Note: the PDK is modified. The flow below ran on ASAP7 with modified .lib files, in which the cells' delays, pin capacitances and power were randomly rescaled. The results are therefore not those of the original ASAP7. The other PDK files (.lef, .gds, wire RC) are unchanged.

===== src/rtl/cacheline_burst_adaptor_if.sv =====
// Bundles the cache line port and the memory burst port of the line/burst adaptor.
// Ports: cache side address_i/read_i/write_i/line_i in, line_o/resp_o out;
//        memory side address_o/read_o/write_o/burst_o out, burst_i/resp_i in.
// slave modport is the adaptor's view; master modport is the cache+memory view.
interface cacheline_burst_adaptor_if #(
  parameter int LINE_WIDTH  = 256,
  parameter int BURST_WIDTH = 64,
  parameter int ADDR_WIDTH  = 32
);
  // cache side
  logic [ADDR_WIDTH-1:0]  address_i;
  logic                   read_i;
  logic                   write_i;
  logic [LINE_WIDTH-1:0]  line_i;
  logic [LINE_WIDTH-1:0]  line_o;
  logic                   resp_o;
  // memory side
  logic [ADDR_WIDTH-1:0]  address_o;
  logic                   read_o;
  logic                   write_o;
  logic [BURST_WIDTH-1:0] burst_o;
  logic [BURST_WIDTH-1:0] burst_i;
  logic                   resp_i;

  modport slave (
    input  address_i, read_i, write_i, line_i, burst_i, resp_i,
    output line_o, resp_o, address_o, read_o, write_o, burst_o
  );

  modport master (
    output address_i, read_i, write_i, line_i, burst_i, resp_i,
    input  line_o, resp_o, address_o, read_o, write_o, burst_o
  );
endinterface


===== src/rtl/cacheline_burst_adaptor.sv =====
// Splits a cache line write into BEATS memory bursts and assembles BEATS read bursts into a line.
// Latency: request accepted in cycle 0, read_o/write_o from cycle 1, resp_o one cycle after last resp_i.
// Backpressure: memory paces beats with resp_i (gaps hold the count); cache holds its request until resp_o.
// Ports: clk, rst (async active-low), bus (slave modport: cache line port + memory burst port).
module cacheline_burst_adaptor #(
  parameter int LINE_WIDTH  = 256,
  parameter int BURST_WIDTH = 64,
  parameter int ADDR_WIDTH  = 32
) (
  input logic                      clk,
  input logic                      rst,
  cacheline_burst_adaptor_if.slave bus
);

  localparam int BEATS       = LINE_WIDTH / BURST_WIDTH;
  localparam int BEAT_BITS   = $clog2(BEATS);
  localparam int OFFSET_BITS = $clog2(LINE_WIDTH / 8);
  localparam logic [BEAT_BITS-1:0] LAST_BEAT = BEAT_BITS'(BEATS - 1);

  localparam logic [1:0] IDLE = 2'd0;
  localparam logic [1:0] RD   = 2'd1;
  localparam logic [1:0] WR   = 2'd2;
  localparam logic [1:0] DONE = 2'd3;

  logic [1:0]                         state_q;
  logic [BEAT_BITS-1:0]               count_q;
  logic [ADDR_WIDTH-1:0]              addr_q;
  // Beat k of the line lives in line_q[k], i.e. bits BURST_WIDTH*k upward.
  logic [BEATS-1:0][BURST_WIDTH-1:0]  line_q;
  // Separate read-result register so writes (which reuse line_q) never disturb line_o.
  logic [LINE_WIDTH-1:0]              line_out_q;
  logic [BEATS-1:0][BURST_WIDTH-1:0]  rd_line;

  // Line as it will look once the current read beat is merged in; captured on the final beat.
  always_comb begin
    rd_line          = line_q;
    rd_line[count_q] = bus.burst_i;
  end

  always_ff @(posedge clk or negedge rst) begin
    if (!rst) begin
      state_q    <= IDLE;
      count_q    <= '0;
      addr_q     <= '0;
      line_q     <= '0;
      line_out_q <= '0;
    end else begin
      case (state_q)
        IDLE: begin
          if (bus.read_i) begin
            state_q <= RD;
            addr_q  <= {bus.address_i[ADDR_WIDTH-1:OFFSET_BITS], {OFFSET_BITS{1'b0}}};
          end else if (bus.write_i) begin
            state_q <= WR;
            addr_q  <= {bus.address_i[ADDR_WIDTH-1:OFFSET_BITS], {OFFSET_BITS{1'b0}}};
            line_q  <= bus.line_i;
          end
        end
        RD: begin
          if (bus.resp_i) begin
            line_q[count_q] <= bus.burst_i;
            count_q         <= count_q + 1'b1;
            if (count_q == LAST_BEAT) begin
              state_q    <= DONE;
              line_out_q <= rd_line;
            end
          end
        end
        WR: begin
          if (bus.resp_i) begin
            count_q <= count_q + 1'b1;
            if (count_q == LAST_BEAT) begin
              state_q <= DONE;
            end
          end
        end
        default: begin
          state_q <= IDLE;
        end
      endcase
    end
  end

  assign bus.read_o    = (state_q == RD);
  assign bus.write_o   = (state_q == WR);
  assign bus.resp_o    = (state_q == DONE);
  assign bus.address_o = (state_q == RD || state_q == WR) ? addr_q : '0;
  assign bus.burst_o   = (state_q == WR) ? line_q[count_q] : '0;
  assign bus.line_o    = line_out_q;

endmodule


===== src/flat_wrapper.sv =====
// flat-port wrapper written by rule: the top's interface ports become plain ports
module cacheline_burst_adaptor_flat 
#(
  parameter int LINE_WIDTH  = 256,
  parameter int BURST_WIDTH = 64,
  parameter int ADDR_WIDTH  = 32
)
  (clk, rst, bus_address_i, bus_read_i, bus_write_i, bus_line_i, bus_burst_i, bus_resp_i, bus_line_o, bus_resp_o, bus_address_o, bus_read_o, bus_write_o, bus_burst_o);
  cacheline_burst_adaptor_if #(.LINE_WIDTH(LINE_WIDTH), .BURST_WIDTH(BURST_WIDTH), .ADDR_WIDTH(ADDR_WIDTH)) bus_i ();
  input logic clk;
  input logic rst;
  input wire logic [$bits(bus_i.address_i)-1:0] bus_address_i;
  input wire logic [$bits(bus_i.read_i)-1:0] bus_read_i;
  input wire logic [$bits(bus_i.write_i)-1:0] bus_write_i;
  input wire logic [$bits(bus_i.line_i)-1:0] bus_line_i;
  input wire logic [$bits(bus_i.burst_i)-1:0] bus_burst_i;
  input wire logic [$bits(bus_i.resp_i)-1:0] bus_resp_i;
  output wire logic [$bits(bus_i.line_o)-1:0] bus_line_o;
  output wire logic [$bits(bus_i.resp_o)-1:0] bus_resp_o;
  output wire logic [$bits(bus_i.address_o)-1:0] bus_address_o;
  output wire logic [$bits(bus_i.read_o)-1:0] bus_read_o;
  output wire logic [$bits(bus_i.write_o)-1:0] bus_write_o;
  output wire logic [$bits(bus_i.burst_o)-1:0] bus_burst_o;
  assign bus_i.address_i = bus_address_i;
  assign bus_i.read_i = bus_read_i;
  assign bus_i.write_i = bus_write_i;
  assign bus_i.line_i = bus_line_i;
  assign bus_i.burst_i = bus_burst_i;
  assign bus_i.resp_i = bus_resp_i;
  assign bus_line_o = bus_i.line_o;
  assign bus_resp_o = bus_i.resp_o;
  assign bus_address_o = bus_i.address_o;
  assign bus_read_o = bus_i.read_o;
  assign bus_write_o = bus_i.write_o;
  assign bus_burst_o = bus_i.burst_o;
  cacheline_burst_adaptor #(.LINE_WIDTH(LINE_WIDTH), .BURST_WIDTH(BURST_WIDTH), .ADDR_WIDTH(ADDR_WIDTH)) u_core (.clk(clk), .rst(rst), .bus(bus_i));
endmodule

===== config.mk =====
export PLATFORM = asap7
export DESIGN_NAME = cacheline_burst_adaptor_flat
export DESIGN_NICKNAME = d
export VERILOG_FILES = /design/src/rtl/cacheline_burst_adaptor_if.sv /design/src/rtl/cacheline_burst_adaptor.sv /design/src/flat_wrapper.sv
export SDC_FILE = /design/constraint.sdc
export NUM_CORES = 1
export LEC_CHECK = 0
export BUFFER_PORTS_ARGS = -buffer_cell BUFx2_ASAP7_75t_R
export CAP_MARGIN = 25
export CORE_ASPECT_RATIO = 1.5
export CORE_MARGIN = 2
export CORE_UTILIZATION = 39
export CORNER = WC
export DETAILED_ROUTE_END_ITERATION = 6
export PLACE_DENSITY = 0.69
export SLEW_MARGIN = 40
export SYNTH_ARGS = -nofsm -noshare
export SYNTH_HDL_FRONTEND = slang
export SYNTH_SLANG_ARGS = --single-unit
export WC_NLDM_LIB_FILES = /design/modified/asap7sc7p5t_AO_RVT_SS_nldm_211120.lib /design/modified/asap7sc7p5t_INVBUF_RVT_SS_nldm_220122.lib /design/modified/asap7sc7p5t_OA_RVT_SS_nldm_211120.lib /design/modified/asap7sc7p5t_SIMPLE_RVT_SS_nldm_211120.lib /design/modified/asap7sc7p5t_SEQ_RVT_SS_nldm_220123.lib

===== constraint.sdc =====
# times in ps, capacitances in fF
create_clock -name clk -period 580 [get_ports clk]
set_input_delay 116 -clock clk [delete_from_list [all_inputs] [get_ports clk]]
set_output_delay 116 -clock clk [all_outputs]
set_load 3 [all_outputs]

===== asap7_excerpts/config.mk =====
# From asap7/config.mk (excerpt)
# A value set with ?= is a default, which the design's own settings replace.
export DONT_USE_CELLS          = *x1p*_ASAP7* *xp*_ASAP7*
export DONT_USE_CELLS          += SDF* ICG*
export IO_PLACER_H             ?= M4
export IO_PLACER_V             ?= M5
export MIN_ROUTING_LAYER       ?= M2
export MIN_CLK_ROUTING_LAYER   ?= M4
export MAX_ROUTING_LAYER       ?= M7

===== asap7_excerpts/tech.lef =====
# From asap7/lef/asap7_tech_1x_201209.lef (excerpt)
LAYER M1
  TYPE ROUTING ;
  DIRECTION VERTICAL ;
  PITCH 0.036 ;
  WIDTH 0.018 ;
END M1
LAYER M2
  TYPE ROUTING ;
  DIRECTION HORIZONTAL ;
  WIDTH 0.018 ;
  PITCH 0.045 0.036 ;
END M2
LAYER M3
  TYPE ROUTING ;
  DIRECTION VERTICAL ;
  PITCH 0.036 ;
  WIDTH 0.018 ;
END M3
LAYER M4
  TYPE ROUTING ;
  DIRECTION HORIZONTAL ;
  PITCH 0.048 ;
  WIDTH 0.024 ;
END M4
LAYER M5
  TYPE ROUTING ;
  DIRECTION VERTICAL ;
  PITCH 0.048 ;
  WIDTH 0.024 ;
END M5
LAYER M6
  TYPE ROUTING ;
  DIRECTION HORIZONTAL ;
  PITCH 0.064 ;
  WIDTH 0.032 ;
END M6
LAYER M7
  TYPE ROUTING ;
  DIRECTION VERTICAL ;
  PITCH 0.064 ;
  WIDTH 0.032 ;
  TYPE ROUTING ;
  DIRECTION VERTICAL ;
END M7
# From asap7/lef/asap7sc7p5t_28_R_1x_220121a.lef (excerpt)
SITE asap7sc7p5t
  CLASS CORE ;
  SIZE 0.054 BY 0.270 ;
END asap7sc7p5t

===== asap7_excerpts/setRC.tcl =====
# From asap7/setRC.tcl (excerpt)
# kohm/um and fF/um, for estimates until the routed wires are extracted.
set_layer_rc -layer M2 -resistance 4.62311E-02 -capacitance 1.84542E-01
set_layer_rc -layer M3 -resistance 3.63251E-02 -capacitance 1.53955E-01
set_layer_rc -layer M4 -resistance 2.03083E-02 -capacitance 1.89434E-01
set_layer_rc -layer M5 -resistance 1.93005E-02 -capacitance 1.71593E-01
set_layer_rc -layer M6 -resistance 1.18619E-02 -capacitance 1.76146E-01
set_layer_rc -layer M7 -resistance 1.25311E-02 -capacitance 1.47030E-01
set_wire_rc -signal -resistance 3.23151E-02 -capacitance 1.73323E-01
set_wire_rc -clock -resistance 5.13971E-02 -capacitance 1.44549E-01

===== asap7_excerpts/modified/cells.lib =====
/* modified .lib: these are not the original PDK's values */
/* An excerpt, not the whole library; the values are the modified ones that the flow read. Cells:
   for some kinds of gate, the type with the most instances after synthesis of run 1. Some cells of
   the worst setup path after synthesis of run 1 are included. Delay tables are given for some arcs
   of that path, cut to the rows and columns near its slews and loads. Of an arc's conditions, only
   those that set its delay on the path are kept. The other tables are samples, cut to their first
   index points. Units and nominal conditions, the same in each file, are given once. Other cells,
   attributes and tables are omitted. */
/* /design/modified/asap7sc7p5t_AO_RVT_SS_nldm_211120.lib (modified) */
library (asap7sc7p5t_AO_RVT_SS_nldm_211120) {
  delay_model : table_lookup;
  capacitive_load_unit (1,ff);
  leakage_power_unit : "1pW";
  time_unit : "1ps";
  voltage_unit : "1V";
  nom_voltage : 0.63;
  lu_table_template (delay_template_7x7_x1) {
    variable_1 : input_net_transition;
    variable_2 : total_output_net_capacitance;
  }
  power_lut_template (power_template_7x7_x1) {
    variable_1 : input_transition_time;
    variable_2 : total_output_net_capacitance;
  }
  cell (AOI22x1_ASAP7_75t_R) {
    area : 0.1458;
    leakage_power () {
      value : 3145.65;
    }
    pin (Y) {
      direction : output;
      function : "(!A1 * !B1) + (!A1 * !B2) + (!A2 * !B1) + (!A2 * !B2)";
      timing () {
        related_pin : "A1";
        timing_sense : negative_unate;
        timing_type : combinational;
        cell_rise (delay_template_7x7_x1) {
          index_1 ("5, 10");
          index_2 ("0.72, 1.44");
          values ( \
            "21.0745, 26.7396", \
            "22.9427, 28.4949" \
          );
        }
      }
      internal_power () {
        related_pin : "B2";
        when : "(!A1 * !A2 * B1)";
        rise_power (power_template_7x7_x1) {
          index_1 ("5, 10, 20");
          index_2 ("0.72, 1.44, 2.88");
          values ( \
            "0.356615, 0.35895, 0.360877", \
            "0.351676, 0.354781, 0.358501", \
            "0.345543, 0.348972, 0.353564" \
          );
        }
      }
    }
    pin (A1) {
      direction : input;
      capacitance : 0.750619;
      rise_capacitance : 0.750619;
      fall_capacitance : 0.740671;
    }
    pin (A2) {
      direction : input;
      capacitance : 0.852788;
      rise_capacitance : 0.852788;
      fall_capacitance : 0.852446;
    }
    pin (B1) {
      direction : input;
      capacitance : 0.684857;
      rise_capacitance : 0.684857;
      fall_capacitance : 0.68267;
    }
    pin (B2) {
      direction : input;
      capacitance : 0.789146;
      rise_capacitance : 0.781842;
      fall_capacitance : 0.789146;
    }
  }
}
/* /design/modified/asap7sc7p5t_INVBUF_RVT_SS_nldm_220122.lib (modified) */
library (asap7sc7p5t_INVBUF_RVT_SS_nldm_211120) {
  lu_table_template (delay_template_7x7_x1) {
    variable_1 : input_net_transition;
    variable_2 : total_output_net_capacitance;
  }
  cell (BUFx2_ASAP7_75t_R) {
    area : 0.0729;
    leakage_power () {
      value : 2715.7;
    }
    pin (Y) {
      direction : output;
      function : "A";
      timing () {
        related_pin : "A";
        timing_sense : positive_unate;
        timing_type : combinational;
        cell_rise (delay_template_7x7_x1) {
          index_1 ("40, 80, 160");
          index_2 ("2.88, 5.76, 11.52, 23.04");
          values ( \
            "47.8753, 58.9088, 80.1199, 122.312", \
            "59.6636, 70.8417, 92.2023, 134.256", \
            "76.0458, 87.3088, 108.798, 150.843" \
          );
        }
      }
    }
    pin (A) {
      direction : input;
      capacitance : 0.55715;
      rise_capacitance : 0.55715;
      fall_capacitance : 0.557013;
    }
  }
  cell (BUFx3_ASAP7_75t_R) {
    area : 0.08748;
    pin (Y) {
      direction : output;
      function : "A";
      timing () {
        related_pin : "A";
        timing_sense : positive_unate;
        timing_type : combinational;
        cell_rise (delay_template_7x7_x1) {
          index_1 ("20, 40, 80");
          index_2 ("5.76, 11.52");
          values ( \
            "42.832, 57.2514", \
            "50.4909, 64.9001", \
            "61.9294, 76.4486" \
          );
        }
        cell_fall (delay_template_7x7_x1) {
          index_1 ("20, 40, 80, 160");
          index_2 ("5.76, 11.52");
          values ( \
            "44.6087, 56.0095", \
            "52.5297, 63.9258", \
            "65.2587, 76.9094", \
            "82.0974, 94.0565" \
          );
        }
      }
    }
    pin (A) {
      direction : input;
      capacitance : 0.646478;
      rise_capacitance : 0.646422;
      fall_capacitance : 0.646478;
    }
  }
  cell (INVx1_ASAP7_75t_R) {
    area : 0.04374;
    leakage_power () {
      value : 841.518;
    }
    pin (Y) {
      direction : output;
      function : "!A";
      timing () {
        related_pin : "A";
        timing_sense : negative_unate;
        timing_type : combinational;
        cell_rise (delay_template_7x7_x1) {
          index_1 ("5, 10, 20");
          index_2 ("0.72, 1.44, 2.88");
          values ( \
            "17.5868, 25.8832, 42.2653", \
            "20.7187, 29.0724, 45.4732", \
            "26.9217, 35.451, 51.8886" \
          );
        }
      }
    }
    pin (A) {
      direction : input;
      capacitance : 0.463013;
      rise_capacitance : 0.463013;
      fall_capacitance : 0.46249;
    }
  }
}
/* /design/modified/asap7sc7p5t_OA_RVT_SS_nldm_211120.lib (modified) */
library (asap7sc7p5t_OA_RVT_SS_nldm_211120) {
  lu_table_template (delay_template_7x7_x1) {
    variable_1 : input_net_transition;
    variable_2 : total_output_net_capacitance;
  }
  cell (OA21x2_ASAP7_75t_R) {
    area : 0.10206;
    leakage_power () {
      value : 4317.53;
    }
    pin (Y) {
      direction : output;
      function : "(A1 * B) + (A2 * B)";
      timing () {
        related_pin : "A1";
        timing_sense : positive_unate;
        timing_type : combinational;
        cell_rise (delay_template_7x7_x1) {
          index_1 ("5, 10");
          index_2 ("1.44, 2.88");
          values ( \
            "34.4249, 41.0394", \
            "36.1704, 42.794" \
          );
        }
      }
    }
    pin (A1) {
      direction : input;
      capacitance : 0.507875;
      rise_capacitance : 0.503248;
      fall_capacitance : 0.507875;
    }
    pin (A2) {
      direction : input;
      capacitance : 0.537495;
      rise_capacitance : 0.537495;
      fall_capacitance : 0.536724;
    }
    pin (B) {
      direction : input;
      capacitance : 0.526292;
      rise_capacitance : 0.526292;
      fall_capacitance : 0.520292;
    }
  }
}
/* /design/modified/asap7sc7p5t_SIMPLE_RVT_SS_nldm_211120.lib (modified) */
library (asap7sc7p5t_SIMPLE_RVT_SS_nldm_211120) {
  lu_table_template (delay_template_7x7_x1) {
    variable_1 : input_net_transition;
    variable_2 : total_output_net_capacitance;
  }
  power_lut_template (power_template_7x7_x1) {
    variable_1 : input_transition_time;
    variable_2 : total_output_net_capacitance;
  }
  cell (AND2x2_ASAP7_75t_R) {
    area : 0.08748;
    leakage_power () {
      value : 5194.46;
    }
    pin (Y) {
      direction : output;
      function : "(A * B)";
      timing () {
        related_pin : "A";
        timing_sense : positive_unate;
        timing_type : combinational;
        cell_rise (delay_template_7x7_x1) {
          index_1 ("5, 10");
          index_2 ("1.44, 2.88, 5.76");
          values ( \
            "33.7146, 40.4748, 52.3814", \
            "35.4136, 42.1704, 54.0854" \
          );
        }
      }
    }
    pin (A) {
      direction : input;
      capacitance : 0.438546;
      rise_capacitance : 0.438546;
      fall_capacitance : 0.428411;
    }
    pin (B) {
      direction : input;
      capacitance : 0.48058;
      rise_capacitance : 0.48009;
      fall_capacitance : 0.48058;
    }
  }
  cell (NAND2x1_ASAP7_75t_R) {
    area : 0.08748;
    leakage_power () {
      value : 2039.8;
    }
    pin (Y) {
      direction : output;
      function : "(!A) + (!B)";
      timing () {
        related_pin : "A";
        timing_sense : negative_unate;
        timing_type : combinational;
        cell_rise (delay_template_7x7_x1) {
          index_1 ("5, 10");
          index_2 ("0.72, 1.44, 2.88");
          values ( \
            "27.1732, 35.7894, 52.6588", \
            "30.1579, 38.8481, 55.7876" \
          );
        }
      }
      internal_power () {
        related_pin : "B";
        rise_power (power_template_7x7_x1) {
          index_1 ("5, 10, 20");
          index_2 ("0.72, 1.44, 2.88");
          values ( \
            "0.170317, 0.175645, 0.17952", \
            "0.163323, 0.169993, 0.174613", \
            "0.157891, 0.161489, 0.168224" \
          );
        }
      }
    }
    pin (A) {
      direction : input;
      capacitance : 0.82316;
      rise_capacitance : 0.82316;
      fall_capacitance : 0.794254;
    }
    pin (B) {
      direction : input;
      capacitance : 0.822755;
      rise_capacitance : 0.822673;
      fall_capacitance : 0.822755;
    }
  }
  cell (NOR2x1_ASAP7_75t_R) {
    area : 0.08748;
    leakage_power () {
      value : 2475.13;
    }
    pin (Y) {
      direction : output;
      function : "(!A * !B)";
      timing () {
        related_pin : "B";
        timing_sense : negative_unate;
        timing_type : combinational;
        cell_fall (delay_template_7x7_x1) {
          index_1 ("40, 80, 160");
          index_2 ("2.88, 5.76");
          values ( \
            "45.8051, 64.862", \
            "62.606, 85.5907", \
            "86.6036, 118.346" \
          );
        }
      }
    }
    pin (A) {
      direction : input;
      capacitance : 0.846185;
      rise_capacitance : 0.821783;
      fall_capacitance : 0.846185;
    }
    pin (B) {
      direction : input;
      capacitance : 0.860089;
      rise_capacitance : 0.860089;
      fall_capacitance : 0.858538;
    }
  }
  cell (OR3x1_ASAP7_75t_R) {
    area : 0.08748;
    leakage_power () {
      value : 1622.35;
    }
    pin (Y) {
      direction : output;
      function : "(A) + (B) + (C)";
      timing () {
        related_pin : "A";
        timing_sense : positive_unate;
        timing_type : combinational;
        cell_rise (delay_template_7x7_x1) {
          index_1 ("5, 10, 20");
          index_2 ("0.72, 1.44");
          values ( \
            "20.5984, 25.8166", \
            "22.4657, 27.7097", \
            "26.1897, 31.4059" \
          );
        }
      }
    }
    pin (A) {
      direction : input;
      capacitance : 0.626064;
      rise_capacitance : 0.626064;
      fall_capacitance : 0.62522;
    }
    pin (B) {
      direction : input;
      capacitance : 0.582429;
      rise_capacitance : 0.574912;
      fall_capacitance : 0.582429;
    }
    pin (C) {
      direction : input;
      capacitance : 0.583023;
      rise_capacitance : 0.572839;
      fall_capacitance : 0.583023;
    }
  }
  cell (TIEHIx1_ASAP7_75t_R) {
    area : 0.04374;
    leakage_power () {
      value : 1.63635;
    }
    pin (H) {
      direction : output;
      function : "1";
    }
  }
  cell (XNOR2x2_ASAP7_75t_R) {
    area : 0.16038;
    leakage_power () {
      value : 6592.72;
    }
    pin (Y) {
      direction : output;
      function : "(A * B) + (!A * !B)";
      timing () {
        related_pin : "B";
        timing_sense : negative_unate;
        timing_type : combinational;
        when : "!A";
        cell_rise (delay_template_7x7_x1) {
          index_1 ("20, 40");
          index_2 ("1.44, 2.88");
          values ( \
            "84.6734, 94.1386", \
            "94.8536, 104.335" \
          );
        }
      }
    }
    pin (A) {
      direction : input;
      capacitance : 0.956322;
      rise_capacitance : 0.95546;
      fall_capacitance : 0.956322;
    }
    pin (B) {
      direction : input;
      capacitance : 0.910318;
      rise_capacitance : 0.910318;
      fall_capacitance : 0.820067;
    }
  }
}
/* /design/modified/asap7sc7p5t_SEQ_RVT_SS_nldm_220123.lib (modified) */
library (asap7sc7p5t_SEQ_RVT_SS_nldm_220123) {
  lu_table_template (delay_template_7x7) {
    variable_1 : input_net_transition;
    variable_2 : total_output_net_capacitance;
  }
  power_lut_template (passive_power_template_7x1) {
    variable_1 : input_transition_time;
  }
  cell (DFFASRHQNx1_ASAP7_75t_R) {
    area : 0.37908;
    leakage_power () {
      value : 4845.31;
    }
    pin (QN) {
      direction : output;
      function : "IQN";
      timing () {
        related_pin : "CLK";
        timing_sense : non_unate;
        timing_type : rising_edge;
        cell_fall (delay_template_7x7) {
          index_1 ("5, 10");
          index_2 ("1.44, 2.88");
          values ( \
            "110.329, 127.79", \
            "112.608, 130.072" \
          );
        }
      }
    }
    pin (CLK) {
      direction : input;
      capacitance : 0.364545;
      rise_capacitance : 0.364545;
      fall_capacitance : 0.364053;
      internal_power () {
        when : "(!D * !RESETN * !SETN * !QN)";
        rise_power (passive_power_template_7x1) {
          index_1 ("5, 10, 20");
          values ( \
            "0.354488, 0.351862, 0.347704" \
          );
        }
      }
    }
    pin (D) {
      direction : input;
      capacitance : 0.443361;
      rise_capacitance : 0.443361;
      fall_capacitance : 0.438222;
    }
    pin (RESETN) {
      direction : input;
      capacitance : 0.591381;
      rise_capacitance : 0.591381;
      fall_capacitance : 0.588895;
    }
    pin (SETN) {
      direction : input;
      capacitance : 0.862184;
      rise_capacitance : 0.862184;
      fall_capacitance : 0.861756;
    }
    ff (IQN,IQNN) {
      clear : "!SETN";
      clocked_on : "CLK";
      next_state : "!D";
      preset : "!RESETN";
    }
  }
}

# results with the modified .lib
Yosys cells after proc, flatten, opt, wreduce, memory -nomap -nowiden
Cells that the tools add are included.

word-level totals
  logic and storage cells = 50
  output and inout port bits = 355
  RAM bits = 0
  input bits = 357
  register bits after elaboration = 548
  memories = 0
  latch bits = 0
  memory bits (read-only) = 0

operators by class
  $mul = 0
  equality and inequality tests = 10
  multiplexer cells = 18
  $lt $le $gt $ge = 2
  divide/modulo/power cells = 0
  bitwise gates (word level) = 0
  reduce and logical (&&, ||, !) cells = 11
  shifts and indexed selects = 0
  add/sub/neg operators = 1

operators with widths
  cell                                                                count
  two-way mux 256 bit                                                 3
  case mux 256 bit (2 select lines)                                   1
  bitwise mux 256 bit                                                 1
  two-way mux 64 bit                                                  3
  binary-select mux 64 bit (select 2 bit)                             1
  demux 64 bit (select 2 bit)                                         1
  two-way mux 32 bit                                                  3
  two-way mux 2 bit                                                   4
  == test 2 bit (second input constant)                               3
  inequality test 2 bit (second input constant)                       3
  AND reduction 3 bit                                                 2
  inequality test 2 x 1 -> 1 bit (second input constant)              2
  case mux 2 bit (2 select lines)                                     1
  AND reduction 2 bit                                                 2
  AND reduction 4 bit                                                 1
  nonzero test 2 bit                                                  2
  < comparator 2 x 3 -> 1 bit (second input constant)                 1
  inequality test 3 bit (second input constant)                       1
  adder 2 x 1 -> 2 bit (second input constant)                        1
  == test 2 x 1 -> 1 bit (second input constant)                      1
  greater-or-equal comparator 2 x 1 -> 1 bit (second input constant)  1
  logical NOT 2 bit                                                   1
  OR reduction 2 bit                                                  1
  logical AND 1 bit                                                   1
  logical OR 1 bit                                                    1

Depth between registers and ports, before layout
Gate-level depths: netlist of run 1.

  depth after elaboration = 7
  mapped depth = 7
  gate-level depth less buffers = 4

Least setup slack after synthesis of run 1
OpenSTA, ideal clock, no wires.

  kind = register -> output
  start = reg u_core.state_q[0]
  end = out bus_address_o[11]
  cell stages (with the launch flop) = 6
  path buffers = 3
  slack = -1.1 ps
  arrival time = 465.1 ps
  required time = 464.0 ps
  cell sequence = DFFASRHQNx1 > BUFx3 > XNOR2x2 > BUFx3 > BUFx2 > NOR2x1

on the way
  cells in the longest elaborated chain, start to end = 3
  elaborated cells between the ends (all ways) = 4
  classes of those cells = 2 x eq/ne; 1 x mux; 1 x reduce/logical

RTL lines
  what                                                     line                           source
  start: declaration                                       cacheline_burst_adaptor.sv:25  logic [1:0] state_q;
  start signal: assignment                                 cacheline_burst_adaptor.sv:42  state_q <= IDLE;
  start signal: assignment                                 cacheline_burst_adaptor.sv:51  state_q <= RD;
  start signal: assignment                                 cacheline_burst_adaptor.sv:54  state_q <= WR;
  == test 2 x 1 -> 1 bit or == test 2 bit (tied branches)  cacheline_burst_adaptor.sv:87  assign bus.address_o = (state_q == RD || state_q == WR) ? addr_q : '0;
  logical OR 1 bit (*)                                     cacheline_burst_adaptor.sv:87
  two-way mux 32 bit (*)                                   cacheline_burst_adaptor.sv:87
  end: declaration                                         flat_wrapper.sv:20             output wire logic [$bits(bus_i.address_o)-1:0] bus_address_o;

Mark *: on every way between the ends. The rest lies on a longest branch, timed or not.

Final worst setup path of run 1
  start = reg u_core.count_q[0]
  end = out bus_burst_o[25]

on the way
  cells in the longest elaborated chain, start to end = 3

RTL lines
  what                                      line                           source
  start: declaration                        cacheline_burst_adaptor.sv:26  logic [BEAT_BITS-1:0] count_q;
  start signal: assignment                  cacheline_burst_adaptor.sv:62  count_q <= count_q + 1'b1;
  start signal: assignment                  cacheline_burst_adaptor.sv:71  count_q <= count_q + 1'b1;
  binary-select mux 64 bit (select 2 bit)   cacheline_burst_adaptor.sv:88  assign bus.burst_o = (state_q == WR) ? line_q[count_q] : '0;
  two-way mux 64 bit (implied by the code)  cacheline_burst_adaptor.sv:88
  two-way mux 64 bit                        cacheline_burst_adaptor.sv:88
  end: declaration                          flat_wrapper.sv:23             output wire logic [$bits(bus_i.burst_o)-1:0] bus_burst_o;

No other way between the ends. The select of a mux whose other input is x is not followed.

Cells and area after synthesis of run 1, for the excerpt's cell types
instances and area
  cell              count  total area (µm²)
  DFFASRHQNx1       543    205.840
  INVx1             389    17.015
  NAND2x1           322    28.169
  OA21x2            259    26.434
  AOI22x1           256    37.325
  BUFx2             250    18.225
  AND2x2            67     5.861
  NOR2x1            56     4.899
  BUFx3             36     3.149
  OR3x1             5      0.437
  XNOR2x2           2      0.321
  TIEHIx1           1      0.044
  other types (13)  533    71.005
  all cells         2719   418.723

Slew, load and delay along the worst setup path after synthesis of run 1
OpenSTA, ideal clock, no wires.

launch
  kind = register -> output
  launch clock arrival = 0.0 ps

arc by arc
  cell         pins     transitions  input transition (ps)  fanout  load (fF)  arc delay (ps)
  DFFASRHQNx1  CLK->QN  rise->fall   0.0                    4       2.72       123.6
  BUFx3        A->Y     fall->fall   71.9                   10      6.15       63.5
  XNOR2x2      B->Y     fall->rise   33.7                   2       1.22       90.2
  BUFx3        A->Y     rise->rise   33.6                   10      8.00       53.7
  BUFx2        A->Y     rise->rise   50.2                   10      8.60       72.4
  NOR2x1       B->Y     rise->fall   75.8                   1       3.00       61.8

at the end point
  arrival time = 465.1 ps
  required time = 464.0 ps
  slack = -1.1 ps

# results with the modified .lib
==> flow_summary_export.csv, run 1 <==
group,metric,value,unit
grt,grt.total_usage,0.124,
critical_path,crit_path_max_fanout,6,
finish,multiInputGateArea,170,um^2
logic_synthesis,synth.area.top_cells,"DFFASRHQNx1, AOI22x1, OAI22x1",
detailed_routing,drt_iter0_markers,886,
detailed_routing,detail_route.vias_per_cell,7.45,
detailed_routing,wl_m2,4.95,mm
finish,final_cells,4811,
timing,final_max_slew_viol_count,0,
timing,max_freq,1310,MHz
critical_path,cp_slowest_cell,"DFFASRHQNx1",
detailed_routing,totalWireLength,15.5,mm
finish,seq_area,206,um^2
logic_synthesis,yosys_warnings,1,
flow_run,drv_cap,0,
power_and_ir_drop,finalPower,6840,uW
logic_synthesis,avgSynthCellArea,0.154,um^2
finish,nets,4777,
grt,grt_start_max_net_pins,75,
timing,setup_viol,448,
timing,relSlewSlack,0.404,
critical_path,end_kind,"output pin",
clocking,path_clk_slew,32,ps
timing,hold_viol,0,
power_and_ir_drop,ir_drop,5520,uV
detailed_routing,route.detailed.drc,0,
detailed_routing,wl_m4,2.43,mm
grt,grt_pass1_wl,20.5,mm
floorplan,core,1070,um^2
outcome,status,"finished with violations",
critical_path,arrival,648,ps
timing,finalClockSkew,20.3,ps
finish,finish.utilization,0.545,
logic_synthesis,ys_seq_area_frac,0.492,
detailed_routing,num_vias,35900,
logic_synthesis,synth_seq_cells,543,
detailed_routing,wire_per_inst,3.22,um
detailed_routing,drt_pass1_iterations,4,
logic_synthesis,synthesis.area,419,um^2
critical_path,path_class,"register to output pin",
floorplan,die_w,30.8,um
timing,rsz0062_at_grt,"true",
logic_synthesis,synth_cell_types,25,
clocking,clockRootBuffer,"BUFx8",
timing,worst_pin_slew,191,ps
logic_synthesis,postSynthCellCount,2719,
finish,area_growth,38.7,%
critical_path,start_kind,"register",
floorplan,dieArea,1360,um^2
floorplan,start_util,0.393,
floorplan,io_pins,712,
timing,fin_crit_sh,1.32,
finish,fillers,5033,
critical_path,crit_family,"buffers and inverters",
detailed_routing,m3WireLength,7.57,mm
place,placedCellCount,4151,
floorplan,die_y,44.1,um
clocking,ctsHtreeMaxLevel,1,
clocking,clock-sinks,543,
grt,grt_pass1_vias,30400,
clocking,cts_buffers,27,
timing,setup_slack,-184,ps
clocking,clk_latency,176,ps
critical_path,crit_required,464,ps
place,gp_congestion,0.592,
grt,overflow,0,
critical_path,cpPeakStageDelay,112,ps
timing,period_minus_slack,764,ps
floorplan,num_rows,148,
outcome,violations,"negative setup slack",
hold_path,holdCritPathClass,"input port to register",
logic_synthesis,synth_top_area_frac,0.492,
critical_path,crit_chain,"BUFx3 -> BUFx6f -> BUFx12f -> BUFx12f -> NAND2x1 -> OA211x2 -> OA21x2 -> BUFx6f",
place,io_buffer_count,701,
clocking,cts_tree,"built",
logic_synthesis,yosysTopAreaCell,"DFFASRHQNx1",
finish,drive_gt1_frac,0.459,
critical_path,crit_buf_inv,5,
detailed_routing,ant_nets,0,
finish,antenna_cells,0,
power_and_ir_drop,power.density,11800,nW/um^2
power_and_ir_drop,leakage,9.35,uW
place,detailed_place_hpwl,10.2,mm
clocking,clockBufferDepth,3,
tightest hold or removal path, cell delays in order:
cell	delay, ps
BUFx2	27
BUFx2	33
OAI22x1	20
AOI22x1	20
synthesized netlist by cell type:
master / count
NOR2x1: 56
OR2x2: 2
XNOR2x2: 2
OR3x1: 5
AO22x1: 2
BUFx6f: 13
AND2x2: 67
INVx1: 389
OA211x2: 131
BUFx12f: 26
AO21x1: 94
AND5x2: 1
AOI22x1: 256
OR4x1: 3
DFFASRHQNx1: 543
OA21x2: 259
NAND2x1: 322
NAND2x2: 1
TIELOx1: 1
INVx2: 2
OAI22x1: 256
BUFx3: 36
BUFx2: 250
OAI21x1: 1
TIEHIx1: 1
through the flow:
| step | TNS [ps] | cell area [um^2] | setup slack (ps) | hold WS, ps |
|---|---|---|---|---|
| 3_3_place_gp | -508 | 492 | -16.8 | 98.6 |
| 5_1_grt | -33016 | 581 | -210 | 0.0872 |
| 3_5_place_dp | -689 | 492 | -17.5 | 99.5 |
| 4_1_cts | -18836 | 553 | -189 | 0.00244 |
| 6_report | -24210 | 581 | -184 | 8.37 |
| 2_1_floorplan | -21.6 | 443 | -1.08 | 81.3 |
layout make-up:
| class | instances | area share |
|---|---|---|
| Clock inverter | 15 | 0.00319 |
| Inverter | 391 | 0.0297 |
| Clock buffer | 34 | 0.0154 |
| Tie cell | 548 | 0.0413 |
| Sequential cell | 543 | 0.355 |
| Tap cell | 371 | 0.0186 |
| Timing Repair Buffer | 1451 | 0.245 |
| Multi-Input combinational cell | 1458 | 0.292 |
final timing paths:
check / start / endpoint / slack [ps] / cells past startpoint
setup / recovery: u_core.count_q[0]$_DFFE_PN0P_ / bus_burst_o[25] / -184 / 8
hold / removal: bus_line_i[40] / u_core.line_q[40]$_DFFE_PN0P_ / 8 / 4
setup reg to reg: u_core.state_q[1]$_DFFE_PN0P_ / u_core.line_q[17]$_DFFE_PN0P_ / -61 / 11
hold reg to reg: u_core.line_q[235]$_DFFE_PN0P_ / u_core.line_q[235]$_DFFE_PN0P_ / 98 / 1
max in group asynchronous: rst / u_core.bus.line_o[202]$_DFFE_PN0P_ / 391 / 5
min in group asynchronous: rst / u_core.bus.line_o[67]$_DFFE_PN0P_ / 23 / 3
cell usage in the layout (no fill, tap or decap), types with 4 or more instances in the layout:
| cell type | synthesis | layout |
|---|---|---|
| INVx3 | 0 | 7 |
| BUFx6f | 13 | 138 |
| BUFx10 | 0 | 6 |
| AO21x1 | 94 | 92 |
| NOR2x2 | 0 | 16 |
| OA21x2 | 259 | 259 |
| BUFx4f | 0 | 20 |
| AOI22x1 | 256 | 256 |
| BUFx5 | 0 | 7 |
| INVx1 | 389 | 389 |
| BUFx8 | 0 | 8 |
| AND2x4 | 0 | 4 |
| OA211x2 | 131 | 131 |
| BUFx3 | 36 | 48 |
| NAND2x2 | 1 | 51 |
| INVx6 | 0 | 4 |
| NOR2x1 | 56 | 40 |
| TIEHIx1 | 1 | 543 |
| OR3x1 | 5 | 4 |
| BUFx16f | 0 | 36 |
| OAI22x1 | 256 | 256 |
| DFFASRHQNx1 | 543 | 543 |
| BUFx4 | 0 | 8 |
| TIELOx1 | 1 | 5 |
| BUFx12f | 26 | 100 |
| AND2x2 | 67 | 63 |
| NAND2x1 | 322 | 272 |
| BUFx2 | 250 | 1110 |
state kept, by name (all words and copies together), names as in the netlist:
name / cells
u_core.bus.line_o: 256
u_core.line_q: 256
u_core.addr_q: 27
u_core.count_q: 2
u_core.state_q: 2
per-layer routing:
metal  track usage  vias to the layer above  part of all wire
M1               -                    12000                 -
M2           0.276                    20300              0.32
M3           0.253                     3262              0.49
M4          0.0511                      353              0.16
M5          0.0244                        6             0.035
M6               0                        0           0.00052
M7               0                        -                 0
what timing repair did:
action | in CTS | in global routing
setup buffers | 25 | 52
endpoints found under the hold margin | 338 | 13
setup endpoints to repair | 241 | 477
pin swaps | 62 | 96
cloned | 27 | 51
hold buffers | 445 | 13
power by group:
part           switching [uW]  internal (uW)  leakage (uW)  total (uW)
Combinational            1710           1680          7.34        3400
Clock                     290            256         0.305         546
Sequential                292           2600          1.70        2900
Total                    2300           4530          9.35        6840
cells by family after synthesis:
| family | count (synthesis) | share of synthesized area |
|---|---|---|
| other cells | 2 | 0.000209 |
| compound gates | 999 | 0.298 |
| xor+xnor | 2 | 0.000766 |
| flops | 543 | 0.492 |
| simple gates | 457 | 0.0962 |
| buf+inv | 716 | 0.113 |
Power figures use the tool's default switching activity.
==> run 2, diff against run 1 <==
--- a/config.mk
+++ b/config.mk
@@ -13,2 +13,3 @@
 export CORNER = WC
+export CTS_CLUSTER_DIAMETER = 8
 export DETAILED_ROUTE_END_ITERATION = 6
==> constraint.sdc (replaced) <==
# times in ps, capacitances in fF
create_clock -name clk -period 580 [get_ports clk]
set_input_delay 29 -clock clk [delete_from_list [all_inputs] [get_ports clk]]
set_output_delay 29 -clock clk [all_outputs]
set_load 3 [all_outputs]
# results with the modified .lib
==> run 2 against run 1 <==
Effect of this change:
- critical path depth is 2 lower
- the run still ends with negative setup slack unresolved
- via count rose by 12%
- register-to-register slack gained 4 ps
- sequential cell count is the same
- largest power group unchanged
- first-iteration DRC count up 7.7%
- clock skew is 3.9 ps lower
- cell count is 16% higher
- non-clock buffer count up 773
- clock-buffer cell count increased by 8
- worst setup slack improved by 83 ps
==> flow_summary_export.csv, run 2 (synthesis gave the netlist of run 1 again) <==
group,metric,value,unit
outcome,status,"finished with violations",
outcome,violations,"negative setup slack",
timing,fin_crit_sh,1.17,
critical_path,crit_required,551,ps
timing,finalClockSkew,16.4,ps
flow_run,drv_cap,0,
floorplan,die_y,44.1,um
power_and_ir_drop,ir_drop,5660,uV
timing,hold_slack,7.74,ps
grt,grt_start_max_net_pins,68,
power_and_ir_drop,swShare,0.341,
floorplan,die_w,30.8,um
timing,hold_viol,0,
clocking,ctsHtreeMaxLevel,2,
finish,final_common_cell,"BUFx2",
clocking,cts_tree,"built",
detailed_routing,wl_m2,5.05,mm
floorplan,num_rows,148,
grt,grt_pass1_vias,32400,
finish,antenna_cells,0,
detailed_routing,top_layer,"M5",
timing,max_freq,1470,MHz
timing,final_max_slew_viol_count,0,
power_and_ir_drop,intPower,4490,uW
finish,layout_common_cells,"BUFx2, DFFASRHQNx1, TIEHIx1",
critical_path,crit_buf_inv,4,
critical_path,arrival,652,ps
clocking,clockRootBuffer,"BUFx8",
detailed_routing,num_vias,40000,
grt,grt.total_usage,0.126,
timing,period_minus_slack,681,ps
timing,setup_viol,490,
critical_path,crit_path_max_fanout,7,
place,gp_congestion,0.597,
place,io_buffer_count,701,
critical_path,reg2reg_slack,-57,ps
hold_path,holdCritPathClass,"input port to register",
floorplan,dieArea,1360,um^2
critical_path,r2r_cells,9,
floorplan,start_util,0.393,
clocking,clock-sinks,543,
critical_path,reg2reg_to,"u_core.line_q[247]$_DFFE_PN0P_",
detailed_routing,wire_per_inst,3.00,um
place,placed_area,491,um^2
power_and_ir_drop,power.density,10900,nW/um^2
power_and_ir_drop,clock_power_share,0.098,
critical_path,cpPeakStageDelay,129,ps
critical_path,end_kind,"output pin",
clocking,path_clk_slew,26,ps
detailed_routing,drt_iter0_markers,954,
finish,final_cells,5597,
finish,nets,5557,
power_and_ir_drop,switching_power,2330,uW
hold_path,hp-start,"bus_line_i[46]",
timing,fin_setup_tns,-19889,ps
power_and_ir_drop,pwr-share-seq,0.426,
detailed_routing,detail_route.vias_per_cell,7.15,
critical_path,cp_slowest_cell,"DFFASRHQNx1",
floorplan,core,1070,um^2
critical_path,r2r-start,"u_core.state_q[1]$_DFFE_PN0P_",
critical_path,start_kind,"register",
detailed_routing,wl_m4,2.77,mm
floorplan,io_pins,712,
detailed_routing,ant_nets,0,
hold_path,holdPathStages,6,
timing,worst_pin_slew,190,ps
clocking,clk_latency,158,ps
grt,overflow,0,
clocking,clockBufferDepth,3,
finish,area_growth,50.1,%
place,placedCellCount,4131,
detailed_routing,m3WireLength,8.43,mm
finish,drive_gt1_frac,0.539,
critical_path,crit_chain,"BUFx3 -> BUFx6f -> XNOR2x2 -> BUFx10 -> NOR2x2 -> BUFx6f",
hold_path,min_to,"u_core.line_q[46]$_DFFE_PN0P_",
detailed_routing,totalWireLength,16.8,mm
critical_path,crit_family,"buffers and inverters",
critical_path,crit_top_cell,"BUFx6f",
detailed_routing,route.detailed.drc,0,
timing,rsz0062_at_grt,"true",
timing,relSlewSlack,0.405,
place,detailed_place_hpwl,10.2,mm
clocking,cts_buffers,34,
finish,design_area,629,um^2
detailed_routing,drt_pass1_iterations,4,
power_and_ir_drop,power_frac_comb,0.476,
power_and_ir_drop,leakage,9.79,uW
grt,grt_pass1_wl,21.1,mm
critical_path,path_class,"register to output pin",
timing,setup_slack,-101,ps
[run 2: per-layer routing]
metal  up-vias  track usage
M6           0            0
M5           0       0.0235
M4         461       0.0568
M2       21800        0.277
M7           -            0
M1       13500            -
M3        4216        0.258
[run 2: cell type report]
cell class	instances	area (um^2)
well taps	371	10.8
flip-flops and latches	543	206
tie cells	548	24.0
repair buffers	2224	185
clock buffers	42	11.7
inverters	391	17.3
fillers	4369	437
multi-input cells	1458	169
clock inverters	20	4.56
[run 2: through the flow]
step	setup WS [ps]	total power, uW	utilization
finish	-101	6830	0.590
detailed placement	-12.0	5610	0.460
global route	-120	6990	0.590
global placement	-3.08	5580	0.459
CTS	-91.1	6470	0.539
floorplan	36.8	5000	-
[run 2: how the worst max path moves through the flow]
| stage | from | endpoint | cells past startpoint |
|---|---|---|---|
| CTS | u_core.state_q[1]$_DFFE_PN0P_ | bus_burst_o[57] | 6 |
| floorplan | u_core.count_q[1]$_DFFE_PN0P_ | u_core.bus.line_o[143]$_DFFE_PN0P_ | 6 |
| global route | u_core.state_q[1]$_DFFE_PN0P_ | bus_address_o[13] | 6 |
| finish | u_core.state_q[1]$_DFFE_PN0P_ | bus_address_o[13] | 6 |
| detailed placement | u_core.count_q[1]$_DFFE_PN0P_ | u_core.line_q[28]$_DFFE_PN0P_ | 6 |
| global placement | u_core.count_q[1]$_DFFE_PN0P_ | u_core.line_q[24]$_DFFE_PN0P_ | 6 |
[run 2: repair_timing]
| action | in CTS | in global routing |
|---|---|---|
| setup buffers | 17 | 26 |
| gates cloned | 12 | 42 |
| pin swaps | 3 | 27 |
| endpoints found under the setup margin | 112 | 494 |
| hold endpoints to repair | 557 | 275 |
| hold buffers | 845 | 458 |
[run 2: worst min-delay path, cell delays in order]
cell,delay (ps)
BUFx2,27
BUFx2,32
BUFx2,33
BUFx2,33
OAI22x1,20
AOI22x1,19
[run 2: power groups by stage]
stage	Sequential [uW]	Combinational, uW	Clock (uW)
4_1_cts	2880	2920	669
6_report	2910	3250	670
2_1_floorplan	2870	2130	0
3_5_place_dp	2920	2690	0
3_3_place_gp	2910	2670	0
5_1_grt	2930	3370	696
